===== src/rtl/writeback_arbiter_if.sv =====
// Bundle of the four execution-pipe result ports, the flush strobe and the writeback bus.
// The arbiter uses the slave modport; the result producers / wake-up consumers use master.
interface writeback_arbiter_if;
    logic        snoop_hit;

    logic        alu_valid;
    logic        alu_ready;
    logic [3:0]  alu_dst_rob;
    logic [31:0] alu_value;

    logic        mul_valid;
    logic        mul_ready;
    logic [3:0]  mul_dst_rob;
    logic [31:0] mul_value;

    logic        mem_valid;
    logic        mem_ready;
    logic [3:0]  mem_dst_rob;
    logic [31:0] mem_value;
    logic        mem_lsmiss;

    logic        bru_valid;
    logic        bru_ready;
    logic [3:0]  bru_dst_rob;
    logic [31:0] bru_value;

    logic        wb_en;
    logic [3:0]  wb_dst_rob;
    logic [31:0] wb_value;
    logic        wb_lsmiss;
    logic [1:0]  wb_src;

    modport slave (
        input  snoop_hit,
        input  alu_valid, alu_dst_rob, alu_value,
        input  mul_valid, mul_dst_rob, mul_value,
        input  mem_valid, mem_dst_rob, mem_value, mem_lsmiss,
        input  bru_valid, bru_dst_rob, bru_value,
        output alu_ready, mul_ready, mem_ready, bru_ready,
        output wb_en, wb_dst_rob, wb_value, wb_lsmiss, wb_src
    );

    modport master (
        output snoop_hit,
        output alu_valid, alu_dst_rob, alu_value,
        output mul_valid, mul_dst_rob, mul_value,
        output mem_valid, mem_dst_rob, mem_value, mem_lsmiss,
        output bru_valid, bru_dst_rob, bru_value,
        input  alu_ready, mul_ready, mem_ready, bru_ready,
        input  wb_en, wb_dst_rob, wb_value, wb_lsmiss, wb_src
    );
endinterface


===== src/rtl/writeback_arbiter.sv =====
// Per-pipe result FIFOs (ALU/MUL/MEM/BRU) round-robin merged onto one registered writeback bus.
// Optional macro WRITEBACK_ARBITER_BYPASS_EN: when every FIFO is empty, an input skips its FIFO.
module writeback_arbiter #(
    parameter int FIFO_DEPTH = 2
) (
    input logic                clk,
    input logic                resetn,
    writeback_arbiter_if.slave bus
);
    localparam int PTR_W = $clog2(FIFO_DEPTH);
    localparam int CNT_W = $clog2(FIFO_DEPTH + 1);
    localparam int ENT_W = 37;

    logic [3:0]       in_valid;
    logic [ENT_W-1:0] in_ent [4];
    logic [3:0]       ready;
    logic [3:0]       not_empty;
    logic [ENT_W-1:0] head [4];
    logic [3:0]       push_en;
    logic [3:0]       pop_en;

    // Entry layout is {dst_rob, value, lsmiss}; only MEM can report a miss.
    assign in_valid  = {bus.bru_valid, bus.mem_valid, bus.mul_valid, bus.alu_valid};
    assign in_ent[0] = {bus.alu_dst_rob, bus.alu_value, 1'b0};
    assign in_ent[1] = {bus.mul_dst_rob, bus.mul_value, 1'b0};
    assign in_ent[2] = {bus.mem_dst_rob, bus.mem_value, bus.mem_lsmiss};
    assign in_ent[3] = {bus.bru_dst_rob, bus.bru_value, 1'b0};

    assign bus.alu_ready = ready[0];
    assign bus.mul_ready = ready[1];
    assign bus.mem_ready = ready[2];
    assign bus.bru_ready = ready[3];

    genvar gi;
    generate
        for (gi = 0; gi < 4; gi++) begin : g_fifo
            logic [ENT_W-1:0] mem_q [FIFO_DEPTH];
            logic [PTR_W-1:0] wr_ptr_q, wr_ptr_d;
            logic [PTR_W-1:0] rd_ptr_q, rd_ptr_d;
            logic [CNT_W-1:0] count_q, count_d;

            assign ready[gi]     = (count_q != CNT_W'(FIFO_DEPTH));
            assign not_empty[gi] = (count_q != '0);
            assign head[gi]      = mem_q[rd_ptr_q];

            always_comb begin
                wr_ptr_d = wr_ptr_q;
                rd_ptr_d = rd_ptr_q;
                count_d  = count_q;
                if (bus.snoop_hit) begin
                    wr_ptr_d = '0;
                    rd_ptr_d = '0;
                    count_d  = '0;
                end else begin
                    if (push_en[gi]) wr_ptr_d = wr_ptr_q + PTR_W'(1);
                    if (pop_en[gi])  rd_ptr_d = rd_ptr_q + PTR_W'(1);
                    count_d = count_q + CNT_W'(push_en[gi]) - CNT_W'(pop_en[gi]);
                end
            end

            always_ff @(posedge clk or negedge resetn) begin
                if (!resetn) begin
                    wr_ptr_q <= '0;
                    rd_ptr_q <= '0;
                    count_q  <= '0;
                end else begin
                    wr_ptr_q <= wr_ptr_d;
                    rd_ptr_q <= rd_ptr_d;
                    count_q  <= count_d;
                end
            end

            always_ff @(posedge clk) begin
                if (push_en[gi]) mem_q[wr_ptr_q] <= in_ent[gi];
            end
        end
    endgenerate

    logic [1:0]       rr_ptr_q, rr_ptr_d;
    logic             wb_en_q, wb_en_d;
    logic [3:0]       wb_dst_rob_q, wb_dst_rob_d;
    logic [31:0]      wb_value_q, wb_value_d;
    logic             wb_lsmiss_q, wb_lsmiss_d;
    logic [1:0]       wb_src_q, wb_src_d;

    logic             byp_sel;
    logic [3:0]       cand;
    logic             grant_vld;
    logic [1:0]       grant_idx;
    logic [1:0]       scan_idx;
    logic             commit;
    logic [ENT_W-1:0] grant_ent;

    always_comb begin
`ifdef WRITEBACK_ARBITER_BYPASS_EN
        byp_sel = (not_empty == 4'b0);
`else
        byp_sel = 1'b0;
`endif
        // While bypassing, the live inputs compete instead of the FIFO heads.
        cand      = byp_sel ? in_valid : not_empty;
        grant_vld = 1'b0;
        grant_idx = rr_ptr_q;
        scan_idx  = rr_ptr_q;
        for (int k = 0; k < 4; k++) begin
            scan_idx = rr_ptr_q + 2'(k);
            if (!grant_vld && cand[scan_idx]) begin
                grant_vld = 1'b1;
                grant_idx = scan_idx;
            end
        end

        commit = grant_vld & ~bus.snoop_hit;
        pop_en = 4'b0;
        if (commit && !byp_sel) pop_en[grant_idx] = 1'b1;
        push_en = in_valid & ready & {4{~bus.snoop_hit}};
        if (commit && byp_sel) push_en[grant_idx] = 1'b0;
        grant_ent = byp_sel ? in_ent[grant_idx] : head[grant_idx];
    end

    always_comb begin
        rr_ptr_d     = rr_ptr_q;
        wb_en_d      = 1'b0;
        wb_dst_rob_d = wb_dst_rob_q;
        wb_value_d   = wb_value_q;
        wb_lsmiss_d  = wb_lsmiss_q;
        wb_src_d     = wb_src_q;
        if (bus.snoop_hit) begin
            rr_ptr_d = 2'd0;
        end else if (grant_vld) begin
            rr_ptr_d     = grant_idx + 2'd1;
            wb_en_d      = 1'b1;
            wb_dst_rob_d = grant_ent[36:33];
            wb_value_d   = grant_ent[32:1];
            wb_lsmiss_d  = grant_ent[0];
            wb_src_d     = grant_idx;
        end
    end

    always_ff @(posedge clk or negedge resetn) begin
        if (!resetn) begin
            rr_ptr_q     <= 2'd0;
            wb_en_q      <= 1'b0;
            wb_dst_rob_q <= 4'd0;
            wb_value_q   <= 32'd0;
            wb_lsmiss_q  <= 1'b0;
            wb_src_q     <= 2'd0;
        end else begin
            rr_ptr_q     <= rr_ptr_d;
            wb_en_q      <= wb_en_d;
            wb_dst_rob_q <= wb_dst_rob_d;
            wb_value_q   <= wb_value_d;
            wb_lsmiss_q  <= wb_lsmiss_d;
            wb_src_q     <= wb_src_d;
        end
    end

    assign bus.wb_en      = wb_en_q;
    assign bus.wb_dst_rob = wb_dst_rob_q;
    assign bus.wb_value   = wb_value_q;
    assign bus.wb_lsmiss  = wb_lsmiss_q;
    assign bus.wb_src     = wb_src_q;
endmodule


===== src/flat_wrapper.sv =====
// flat-port wrapper written by rule: the top's interface ports become plain ports
module writeback_arbiter_flat 
#(
    parameter int FIFO_DEPTH = 2
)
  (clk, resetn, bus_snoop_hit, bus_alu_valid, bus_alu_dst_rob, bus_alu_value, bus_mul_valid, bus_mul_dst_rob, bus_mul_value, bus_mem_valid, bus_mem_dst_rob, bus_mem_value, bus_mem_lsmiss, bus_bru_valid, bus_bru_dst_rob, bus_bru_value, bus_alu_ready, bus_mul_ready, bus_mem_ready, bus_bru_ready, bus_wb_en, bus_wb_dst_rob, bus_wb_value, bus_wb_lsmiss, bus_wb_src);
  writeback_arbiter_if bus_i ();
  input logic clk;
  input logic resetn;
  input wire logic [$bits(bus_i.snoop_hit)-1:0] bus_snoop_hit;
  input wire logic [$bits(bus_i.alu_valid)-1:0] bus_alu_valid;
  input wire logic [$bits(bus_i.alu_dst_rob)-1:0] bus_alu_dst_rob;
  input wire logic [$bits(bus_i.alu_value)-1:0] bus_alu_value;
  input wire logic [$bits(bus_i.mul_valid)-1:0] bus_mul_valid;
  input wire logic [$bits(bus_i.mul_dst_rob)-1:0] bus_mul_dst_rob;
  input wire logic [$bits(bus_i.mul_value)-1:0] bus_mul_value;
  input wire logic [$bits(bus_i.mem_valid)-1:0] bus_mem_valid;
  input wire logic [$bits(bus_i.mem_dst_rob)-1:0] bus_mem_dst_rob;
  input wire logic [$bits(bus_i.mem_value)-1:0] bus_mem_value;
  input wire logic [$bits(bus_i.mem_lsmiss)-1:0] bus_mem_lsmiss;
  input wire logic [$bits(bus_i.bru_valid)-1:0] bus_bru_valid;
  input wire logic [$bits(bus_i.bru_dst_rob)-1:0] bus_bru_dst_rob;
  input wire logic [$bits(bus_i.bru_value)-1:0] bus_bru_value;
  output wire logic [$bits(bus_i.alu_ready)-1:0] bus_alu_ready;
  output wire logic [$bits(bus_i.mul_ready)-1:0] bus_mul_ready;
  output wire logic [$bits(bus_i.mem_ready)-1:0] bus_mem_ready;
  output wire logic [$bits(bus_i.bru_ready)-1:0] bus_bru_ready;
  output wire logic [$bits(bus_i.wb_en)-1:0] bus_wb_en;
  output wire logic [$bits(bus_i.wb_dst_rob)-1:0] bus_wb_dst_rob;
  output wire logic [$bits(bus_i.wb_value)-1:0] bus_wb_value;
  output wire logic [$bits(bus_i.wb_lsmiss)-1:0] bus_wb_lsmiss;
  output wire logic [$bits(bus_i.wb_src)-1:0] bus_wb_src;
  assign bus_i.snoop_hit = bus_snoop_hit;
  assign bus_i.alu_valid = bus_alu_valid;
  assign bus_i.alu_dst_rob = bus_alu_dst_rob;
  assign bus_i.alu_value = bus_alu_value;
  assign bus_i.mul_valid = bus_mul_valid;
  assign bus_i.mul_dst_rob = bus_mul_dst_rob;
  assign bus_i.mul_value = bus_mul_value;
  assign bus_i.mem_valid = bus_mem_valid;
  assign bus_i.mem_dst_rob = bus_mem_dst_rob;
  assign bus_i.mem_value = bus_mem_value;
  assign bus_i.mem_lsmiss = bus_mem_lsmiss;
  assign bus_i.bru_valid = bus_bru_valid;
  assign bus_i.bru_dst_rob = bus_bru_dst_rob;
  assign bus_i.bru_value = bus_bru_value;
  assign bus_alu_ready = bus_i.alu_ready;
  assign bus_mul_ready = bus_i.mul_ready;
  assign bus_mem_ready = bus_i.mem_ready;
  assign bus_bru_ready = bus_i.bru_ready;
  assign bus_wb_en = bus_i.wb_en;
  assign bus_wb_dst_rob = bus_i.wb_dst_rob;
  assign bus_wb_value = bus_i.wb_value;
  assign bus_wb_lsmiss = bus_i.wb_lsmiss;
  assign bus_wb_src = bus_i.wb_src;
  writeback_arbiter #(.FIFO_DEPTH(FIFO_DEPTH)) u_core (.clk(clk), .resetn(resetn), .bus(bus_i));
endmodule

===== config.mk =====
export PLATFORM = ihp-sg13g2
export DESIGN_NAME = writeback_arbiter_flat
export DESIGN_NICKNAME = d
export VERILOG_FILES = /design/src/rtl/writeback_arbiter_if.sv /design/src/rtl/writeback_arbiter.sv /design/src/flat_wrapper.sv
export SDC_FILE = /design/constraint.sdc
export NUM_CORES = 1
export LEC_CHECK = 0
export BUFFER_PORTS_ARGS = -buffer_cell sg13g2_buf_2
export CORE_MARGIN = 20
export CORE_UTILIZATION = 35
export DETAILED_ROUTE_END_ITERATION = 7
export GPL_ROUTABILITY_DRIVEN = 0
export GPL_TIMING_DRIVEN = 0
export PLACE_DENSITY = 0.58
export SLEW_MARGIN = 15
export SYNTH_ARGS = -nofsm -noshare
export SYNTH_HDL_FRONTEND = slang
export SYNTH_SLANG_ARGS = --single-unit

===== constraint.sdc =====
create_clock -name clk -period 1.69 [get_ports clk]
set_input_delay 0.2535 -clock clk [delete_from_list [all_inputs] [get_ports clk]]
set_output_delay 0.2535 -clock clk [all_outputs]
set_load 0.02 [all_outputs]

==> results of run 1 <==
[layout by cell type (no fill, tap or decap), drive strengths merged]
master	instances
xor2	7
xnor2	7
or2	6
nor3	13
a21oi	61
and2	2
a22oi	54
nand2	36
buf	452
o21ai	35
nand3	2
inv	41
mux2	440
tiehi	290
nand3b	1
nor2	36
nor4	1
a221oi	13
dfrbpq	348
nor2b	25
nand2b	18
a21o	17
[report_power, final]
| group | switching (mW) | internal (mW) | total, mW |
|---|---|---|---|
| combinational | 6.19 | 6.52 | 12.7 |
| clock | 2.53 | 4.91 | 7.44 |
| sequential | 1.30 | 16.2 | 17.5 |
[metal layers]
metal	wire, um	vias up	global-route usage [%]	share of wire [%]
Metal4	1250	0	0	1.7
Metal2	36900	5111	19.8	51
Metal1	-	5757	-	-
Metal5	0	-	0	0
Metal3	34600	175	14.7	48
[worst max-delay path by stage]
stage	startpoint	endpoint	slack (ns)	cells after the start
2_1_floorplan	u_core.g_fifo[3].count_q[1]$_DFF_PN0_	u_core.bus.wb_dst_rob[1]$_DFFE_PN0P_	0.44	11
3_3_place_gp	u_core.g_fifo[1].rd_ptr_q$_DFFE_PN0P_	u_core.bus.wb_value[16]$_DFFE_PN0P_	0.06	5
3_5_place_dp	bus_snoop_hit	u_core.g_fifo[1].mem_q[0][15]$_DFFE_PP_	-0.61	10
4_1_cts	u_core.g_fifo[2].count_q[1]$_DFF_PN0_	u_core.bus.wb_value[16]$_DFFE_PN0P_	0.003	11
5_1_grt	u_core.g_fifo[2].count_q[1]$_DFF_PN0_	u_core.bus.wb_value[16]$_DFFE_PN0P_	-0.05	10
6_report	u_core.g_fifo[3].count_q[1]$_DFF_PN0_	u_core.bus.wb_value[18]$_DFFE_PN0P_	0.08	13
[registers in the layout, summed over array words and instances, names as in the netlist]
| name | flops |
|---|---|
| u_core.g_fifo.rd_ptr_q | 4 |
| u_core.bus.wb_lsmiss | 1 |
| u_core.g_fifo.count_q | 8 |
| u_core.g_fifo.wr_ptr_q | 4 |
| u_core.g_fifo.mem_q | 290 |
| u_core.bus.wb_src | 2 |
| u_core.rr_ptr_q | 2 |
| u_core.bus.wb_dst_rob | 4 |
| u_core.bus.wb_value | 32 |
| u_core.bus.wb_en | 1 |
[area by class of cell]
| type | count | share of cell area [%] |
|---|---|---|
| buffer | 95 | 3.06 |
| clock buffer | 57 | 6.94 |
| clock inverter | 1 | 0.0292 |
| inverter | 40 | 0.584 |
| multi-input combinational | 774 | 30.4 |
| sequential | 348 | 45.7 |
| tie | 290 | 5.65 |
| timing repair buffer | 300 | 7.61 |
[critical path, delay by kind of cell, from the launching register on]
kind                   cells  cell delay, ns
and+or+nand+nor            3            0.26
buffers and inverters      6            0.64
DFF                        1            0.18
AOI/OAI and AO/OA          4            0.41
[cell families (layout without fill, tap and decap cells)]
family	Yosys count	after routing
xor+xnor	14	14
simple gates	140	140
buf+inv	138	493
mux	440	440
compound gates	180	180
flops	348	348
other cells	1	290
[repair_timing]
action / CTS / global route
setup endpoints to repair: 211 / 168
gates resized for setup: 60 / 44
pin swaps: 6 / 17
setup buffers: 1 / 16
==> summary.md, run 1 <==
| Metric | Value |
|---|---|
| Post-route clock period utilization | `a little over nine tenths` |
| Vias | `~11000` |
| Clock skew | `0.00677 ns` |
| Max Root-Sink Buffers | `3` |
| FF+latch area | `approximately 0.017 mm2` |
| Total GRT Usage | `8.52%` |
| Crit-path max cell delay | `~0.18 ns` |
| Combinational family with the most area after synthesis | `multiplexers` |
| Final ANT Viol Nets | `0` |
| IO Count | `about 200` |
| Post-synthesis mux area share | `~27%` |
| Post-route cell area | `between 0.03 and 0.04 mm2` |
| Number of global-route vias before repair | `between 10000 and 15000` |
| Clk slew on worst S/H paths | `roughly 0.030 ns` |
| R2R Setup Slk | `0.08 ns` |
| Slowest cell on the critical path | `dfrbpq_1` |
| Xor-xnor portion of the synthesized cell area | `less than 1%` |
| RR Endpoint | `u_core.bus.wb_value[18]$_DFFE_PN0P_` |
| Final hold violations | `0` |
| Library cells used by synthesis | `31` |
| Critical Path Source Type | `flop` |
| Die Span Y | `approximately 330 um` |
| # rows | `between 70 and 80` |
| DIE AREA | `between 0.1 and 0.15 mm2` |
| Critical path arrival | `about 1.8 ns` |
| Final Core Density | `between 40% and 50%` |
| Compound-Gate Fraction of Synth Area | `between 6 and 7%` |
| H-tree Lvls | `3` |
| Max-cap violations | `0` |
| Minimum clock period | `roughly 1.6 ns` |
| Final setup TNS | `0 ns` |
| Largest net degree at the start of global routing | `9` |
| Pre-CTS WS | `-0.615 ns` |
| Slew Limit Headroom | `a little over four fifths` |
| Dominant synthesized flop cell | `dfrbpq_1` |
| Seq cells post-synth | `about 350` |
| CTS Hold Bufs | `0` |
| Tap cells | `0` |
| # diodes | `0` |
| Grt ovf | `0` |
| Skew-Pair Late Insertion Delay | `about 0.28 ns` |
| RSZ-0062 raised after global routing | `yes` |
| Core ar. | `approximately 0.084 mm2` |
| Starting DRT DRC Count | `~510` |
| Least-Margin Pin Slew | `between 0.3 and 0.4 ns` |
| Clock tree from TritonCTS | `built` |
| Final worst slack | `about 0.077 ns` |
| Reg2reg start | `u_core.g_fifo[3].count_q[1]$_DFF_PN0_` |
| Area contributors post-synth | `dfrbpq_1 57%, mux2_1 27%, a22oi_1 2.0%` |
| WL per Instance | `about 38 um` |
| Placed Cells | `between 1500 and 2000` |
| Peak supply drop | `~18 mV` |
| Area growth from synthesis to layout | `25.4%` |
| Nets | `approximately 2100` |
| Pre-Repair DR Iteration Count | `4` |
| Via/cell ratio | `5.80` |
| Overall routed net length | `around 73 mm` |
| Max Transition Viols Final | `0` |
| Hold Crit Class | `input pin to flop` |
| Leak | `3160 nW` |
| Min-delay src | `bus_mem_value[16]` |
| DRC | `0` |
| Most numerous cell in the Yosys netlist | `mux2_1` |
| Synth top cells by count | `440 x mux2_1, 348 x dfrbpq_1, 54 x a22oi_1` |
| Tot Pwr | `about 38 mW` |
| I/O Buffers | `approximately 190` |
| First-pass GRT wire length | `between 100 and 150 mm` |
| Clock Sinks | `roughly 350` |
| Final HPWL DP | `between 50 and 60 mm` |
| Mean Syn Cell Area | `between 20 and 25 um2` |
| Status | `completed` |
| Share of cells above drive strength 1 | `about 22%` |
| Sequential fraction of the synthesis area | `a little under three fifths` |
| Multi-input gate area | `about 0.011 mm2` |
| # setup viols final | `0` |
| Yosys warns | `1` |
| Layout fillers | `slightly below 5000` |
| Max Clk Rate | `620 MHz` |
| WHS Endpoint | `u_core.g_fifo[2].mem_q[0][17]$_DFFE_PP_` |
| Final Hold Slack | `between 0.15 and 0.2 ns` |
| Number of antenna violations at the first check in global routing | `0` |
| R2R cell count | `13` |
| Crit path cell chain | `buf_8, or2_1, buf_8, nor2_2, buf_1, a21oi_2, a21o_1, buf_4, buf_2, buf_1, a21oi_1, a22oi_1, nand2_1` |
| Synthesized-area fraction occupied by and/or/nand/nor cells | `roughly 4.0%` |
| WHS Path Cells | `2` |
| CP endpoint kind | `flop` |
| Max-fanout violation count | `0` |
| Mapped cell area | `0.0297 mm2` |
| Area share of the leading cell type in the synthesized netlist | `between 50% and 60%` |
| Finished Layout Cells | `1905` |
| Pwr dens | `1010 mW/mm2` |
| Clock root buffer | `buf_16` |
| Crit Path Class | `flop to flop` |
| Placed Area | `about 0.034 mm2` |
| Die W | `roughly 330 um` |
| Mapped Cells | `about 1300` |
| CTS buffer count | `53` |
| Initial Utilization | `between 30 and 40%` |
| Area leader, netlist | `dfrbpq_1` |
| CP Data Required Time | `approximately 1.9 ns` |
| Crit Path Max Fanout | `8` |
No activity file was read; power rests on OpenSTA's default activity.
==> run 2: changes to the inputs <==
Settings changed: SETUP_SLACK_MARGIN set to 0.1.
==> summary.md, run 2 (synthesis gave the netlist of run 1 again) <==
| Metric | Value |
|---|---|
| Finished Layout Cells | `around 1900` |
| Number of global-route vias before repair | `between 10000 and 15000` |
| Commonest non-fill, non-tap cells in the layout | `416 x mux2_1, 346 x dfrbpq_1, 290 x tiehi, 284 x buf_2, 70 x buf_1` |
| First-pass GRT wire length | `102 mm` |
| Minimum clock period | `between 1.5 and 2 ns` |
| Final HPWL DP | `just under 60 mm` |
| Peak supply drop | `around 12 mV` |
| Leak | `approximately 3100 nW` |
| Core ar. | `around 0.084 mm2` |
| Placed Cells | `between 1500 and 2000` |
| Placed Area | `0.0342 mm2` |
| H-tree Lvls | `3` |
| Skew-Pair Late Insertion Delay | `about 0.28 ns` |
| Global routing's busiest layer | `Metal2` |
| CP endpoint kind | `flop` |
| Hold Crit Class | `input pin to flop` |
| CP Data Required Time | `~1.9 ns` |
| Grt ovf | `0` |
| Clock network power share | `19.1%` |
| Vias | `~11000` |
| Metal2 track demand over resource | `between 10% and 20%` |
| Most flop-heavy register | `u_core.g_fifo.mem_q` |
| Layout fillers | `4764` |
| Max Transition Viols Final | `0` |
| Pwr dens | `between 1000 and 1500 mW/mm2` |
| DIE AREA | `roughly 0.11 mm2` |
| Die W | `roughly 330 um` |
| Critical path arrival | `1.77 ns` |
| Largest net degree at the start of global routing | `9` |
| Commonest non-fill, non-tap cell in the layout | `mux2_1` |
| Post-route clock period utilization | `between 90% and 100%` |
| Final Core Density | `roughly 45%` |
| Area growth from synthesis to layout | `27.9%` |
| Pint | `28.7 mW` |
| Via/cell ratio | `between 5 and 6` |
| Slew Limit Headroom | `84.6%` |
| Sw Ratio | `roughly a quarter` |
| I/O Buffers | `194` |
| # rows | `76` |
| Max Clk Rate | `~620 MHz` |
| Number of flip-flops in the largest register | `290` |
| Die Span Y | `~330 um` |
| WL per Instance | `approximately 38 um` |
| # diodes | `0` |
| Max-cap violations | `0` |
| Pre-CTS WS | `-0.615 ns` |
| Multi-input gate area | `~0.011 mm2` |
| Share of cells above drive strength 1 | `a little under a quarter` |
| DRC | `0` |
| Clock tree from TritonCTS | `built` |
| Metal4 Usage GRT | `0%` |
| GR Util Metal3 | `between 10% and 20%` |
| Switching power | `approximately 10 mW` |
| RSZ-0062 raised after global routing | `yes` |
| Clk slew on worst S/H paths | `about 0.03 ns` |
| Final Hold Slack | `approximately 0.17 ns` |
| Clock Sinks | `between 300 and 400` |
| Sequential Power Share | `between 40 and 50%` |
| # setup viols final | `0` |
| Nets | `roughly 2100` |
| Logic pwr share | `between 30% and 40%` |
| Status | `completed` |
| Clock root buffer | `buf_16` |
| CTS buffer count | `between 50 and 60` |
| Initial Utilization | `between 30% and 40%` |
| Clock skew | `about 0.0088 ns` |
| Overall routed net length | `about 73 mm` |
| Crit Path Class | `flop to flop` |
| Final hold violations | `0` |
| Critical Path Source Type | `flop` |
| Post-route cell area | `roughly 0.038 mm2` |
| Number of antenna violations at the first check in global routing | `0` |
| Tap cells | `0` |
| Starting DRT DRC Count | `around 530` |
| Least-Margin Pin Slew | `0.385 ns` |
| Final ANT Viol Nets | `0` |
| Final worst slack | `slightly below 0.08 ns` |
| IO Count | `196` |
| CTS Hold Bufs | `0` |
| FF+latch area | `approximately 0.017 mm2` |
| Crit Path Max Fanout | `8` |
| Total GRT Usage | `under 10%` |
| Max-fanout violation count | `0` |
| Max Root-Sink Buffers | `3` |
| Pre-Repair DR Iteration Count | `4` |
-- run 2: cell types whose count changed in the layout (fill, tap and decap cells not counted), sizes merged --
cell	previous run	this run
buf	452	481
-- run 2: worst max-delay path, stage by stage (launching register included) --
cell,delay (ns)
dfrbpq_2,0.19
buf_8,0.07
or2_1,0.09
buf_8,0.09
nor2_2,0.06
o21ai_1,0.12
nand3_1,0.15
buf_8,0.13
buf_8,0.08
buf_16,0.07
buf_16,0.08
mux2_2,0.19
a22oi_1,0.11
nand2_1,0.05
-- run 2: layout make-up --
class / count / area share [%]
clock buffers: 57 / 6.80
clock inverters: 1 / 0.0286
inverters: 40 / 0.573
multi-input cells: 774 / 29.9
repair buffers: 326 / 8.90
flip-flops and latches: 348 / 44.9
plain buffers: 98 / 3.41
tie cells: 290 / 5.54
-- run 2: worst paths after layout --
path | startpoint | endpoint | slack, ns | cells after the start
min reg2reg | u_core.bus.wb_dst_rob[2]$_DFFE_PN0P_ | u_core.bus.wb_dst_rob[2]$_DFFE_PN0P_ | 0.30 | 2
min | bus_bru_value[28] | u_core.g_fifo[3].mem_q[0][28]$_DFFE_PP_ | 0.17 | 2
min in group asynchronous | resetn | u_core.bus.wb_value[31]$_DFFE_PN0P_ | 0.56 | 3
max | u_core.g_fifo[3].count_q[0]$_DFF_PN0_ | u_core.bus.wb_value[10]$_DFFE_PN0P_ | 0.08 | 13
max reg2reg | u_core.g_fifo[3].count_q[0]$_DFF_PN0_ | u_core.bus.wb_value[10]$_DFFE_PN0P_ | 0.08 | 13
max in group asynchronous | resetn | u_core.bus.wb_value[12]$_DFFE_PN0P_ | 0.59 | 5
-- run 2: per-stage QoR --
stage,power (mW),TNS (ns)
6_report,39.0,0
5_1_grt,40.7,-0.0292
4_1_cts,37.9,0
3_5_place_dp,29.7,-52.69
3_3_place_gp,29.1,0
2_1_floorplan,25.3,0
-- run 2: timing repair --
item | 4_1_cts | 5_1_grt
setup buffers | 10 | 33
pin swaps | 14 | 45
endpoints found under the setup margin | 235 | 164
resized for setup | 103 | 78
-- run 2: power by group through the flow --
stage / Combinational [mW] / Clock (mW) / Sequential [mW]
final: 14.1 / 7.44 / 17.5
after floorplan: 7.89 / 0 / 17.4
after detailed placement: 12.1 / 0 / 17.6
after global placement: 11.6 / 0 / 17.5
after CTS: 12.8 / 7.49 / 17.6
after global routing: 15.2 / 7.77 / 17.8
-- run 2: routing by layer --
layer	wire, um	up-vias	part of all wire (%)
Metal5	3	-	0.0041
Metal4	1650	2	2.2
Metal1	-	5823	-
Metal2	37000	5163	50
Metal3	34700	190	47
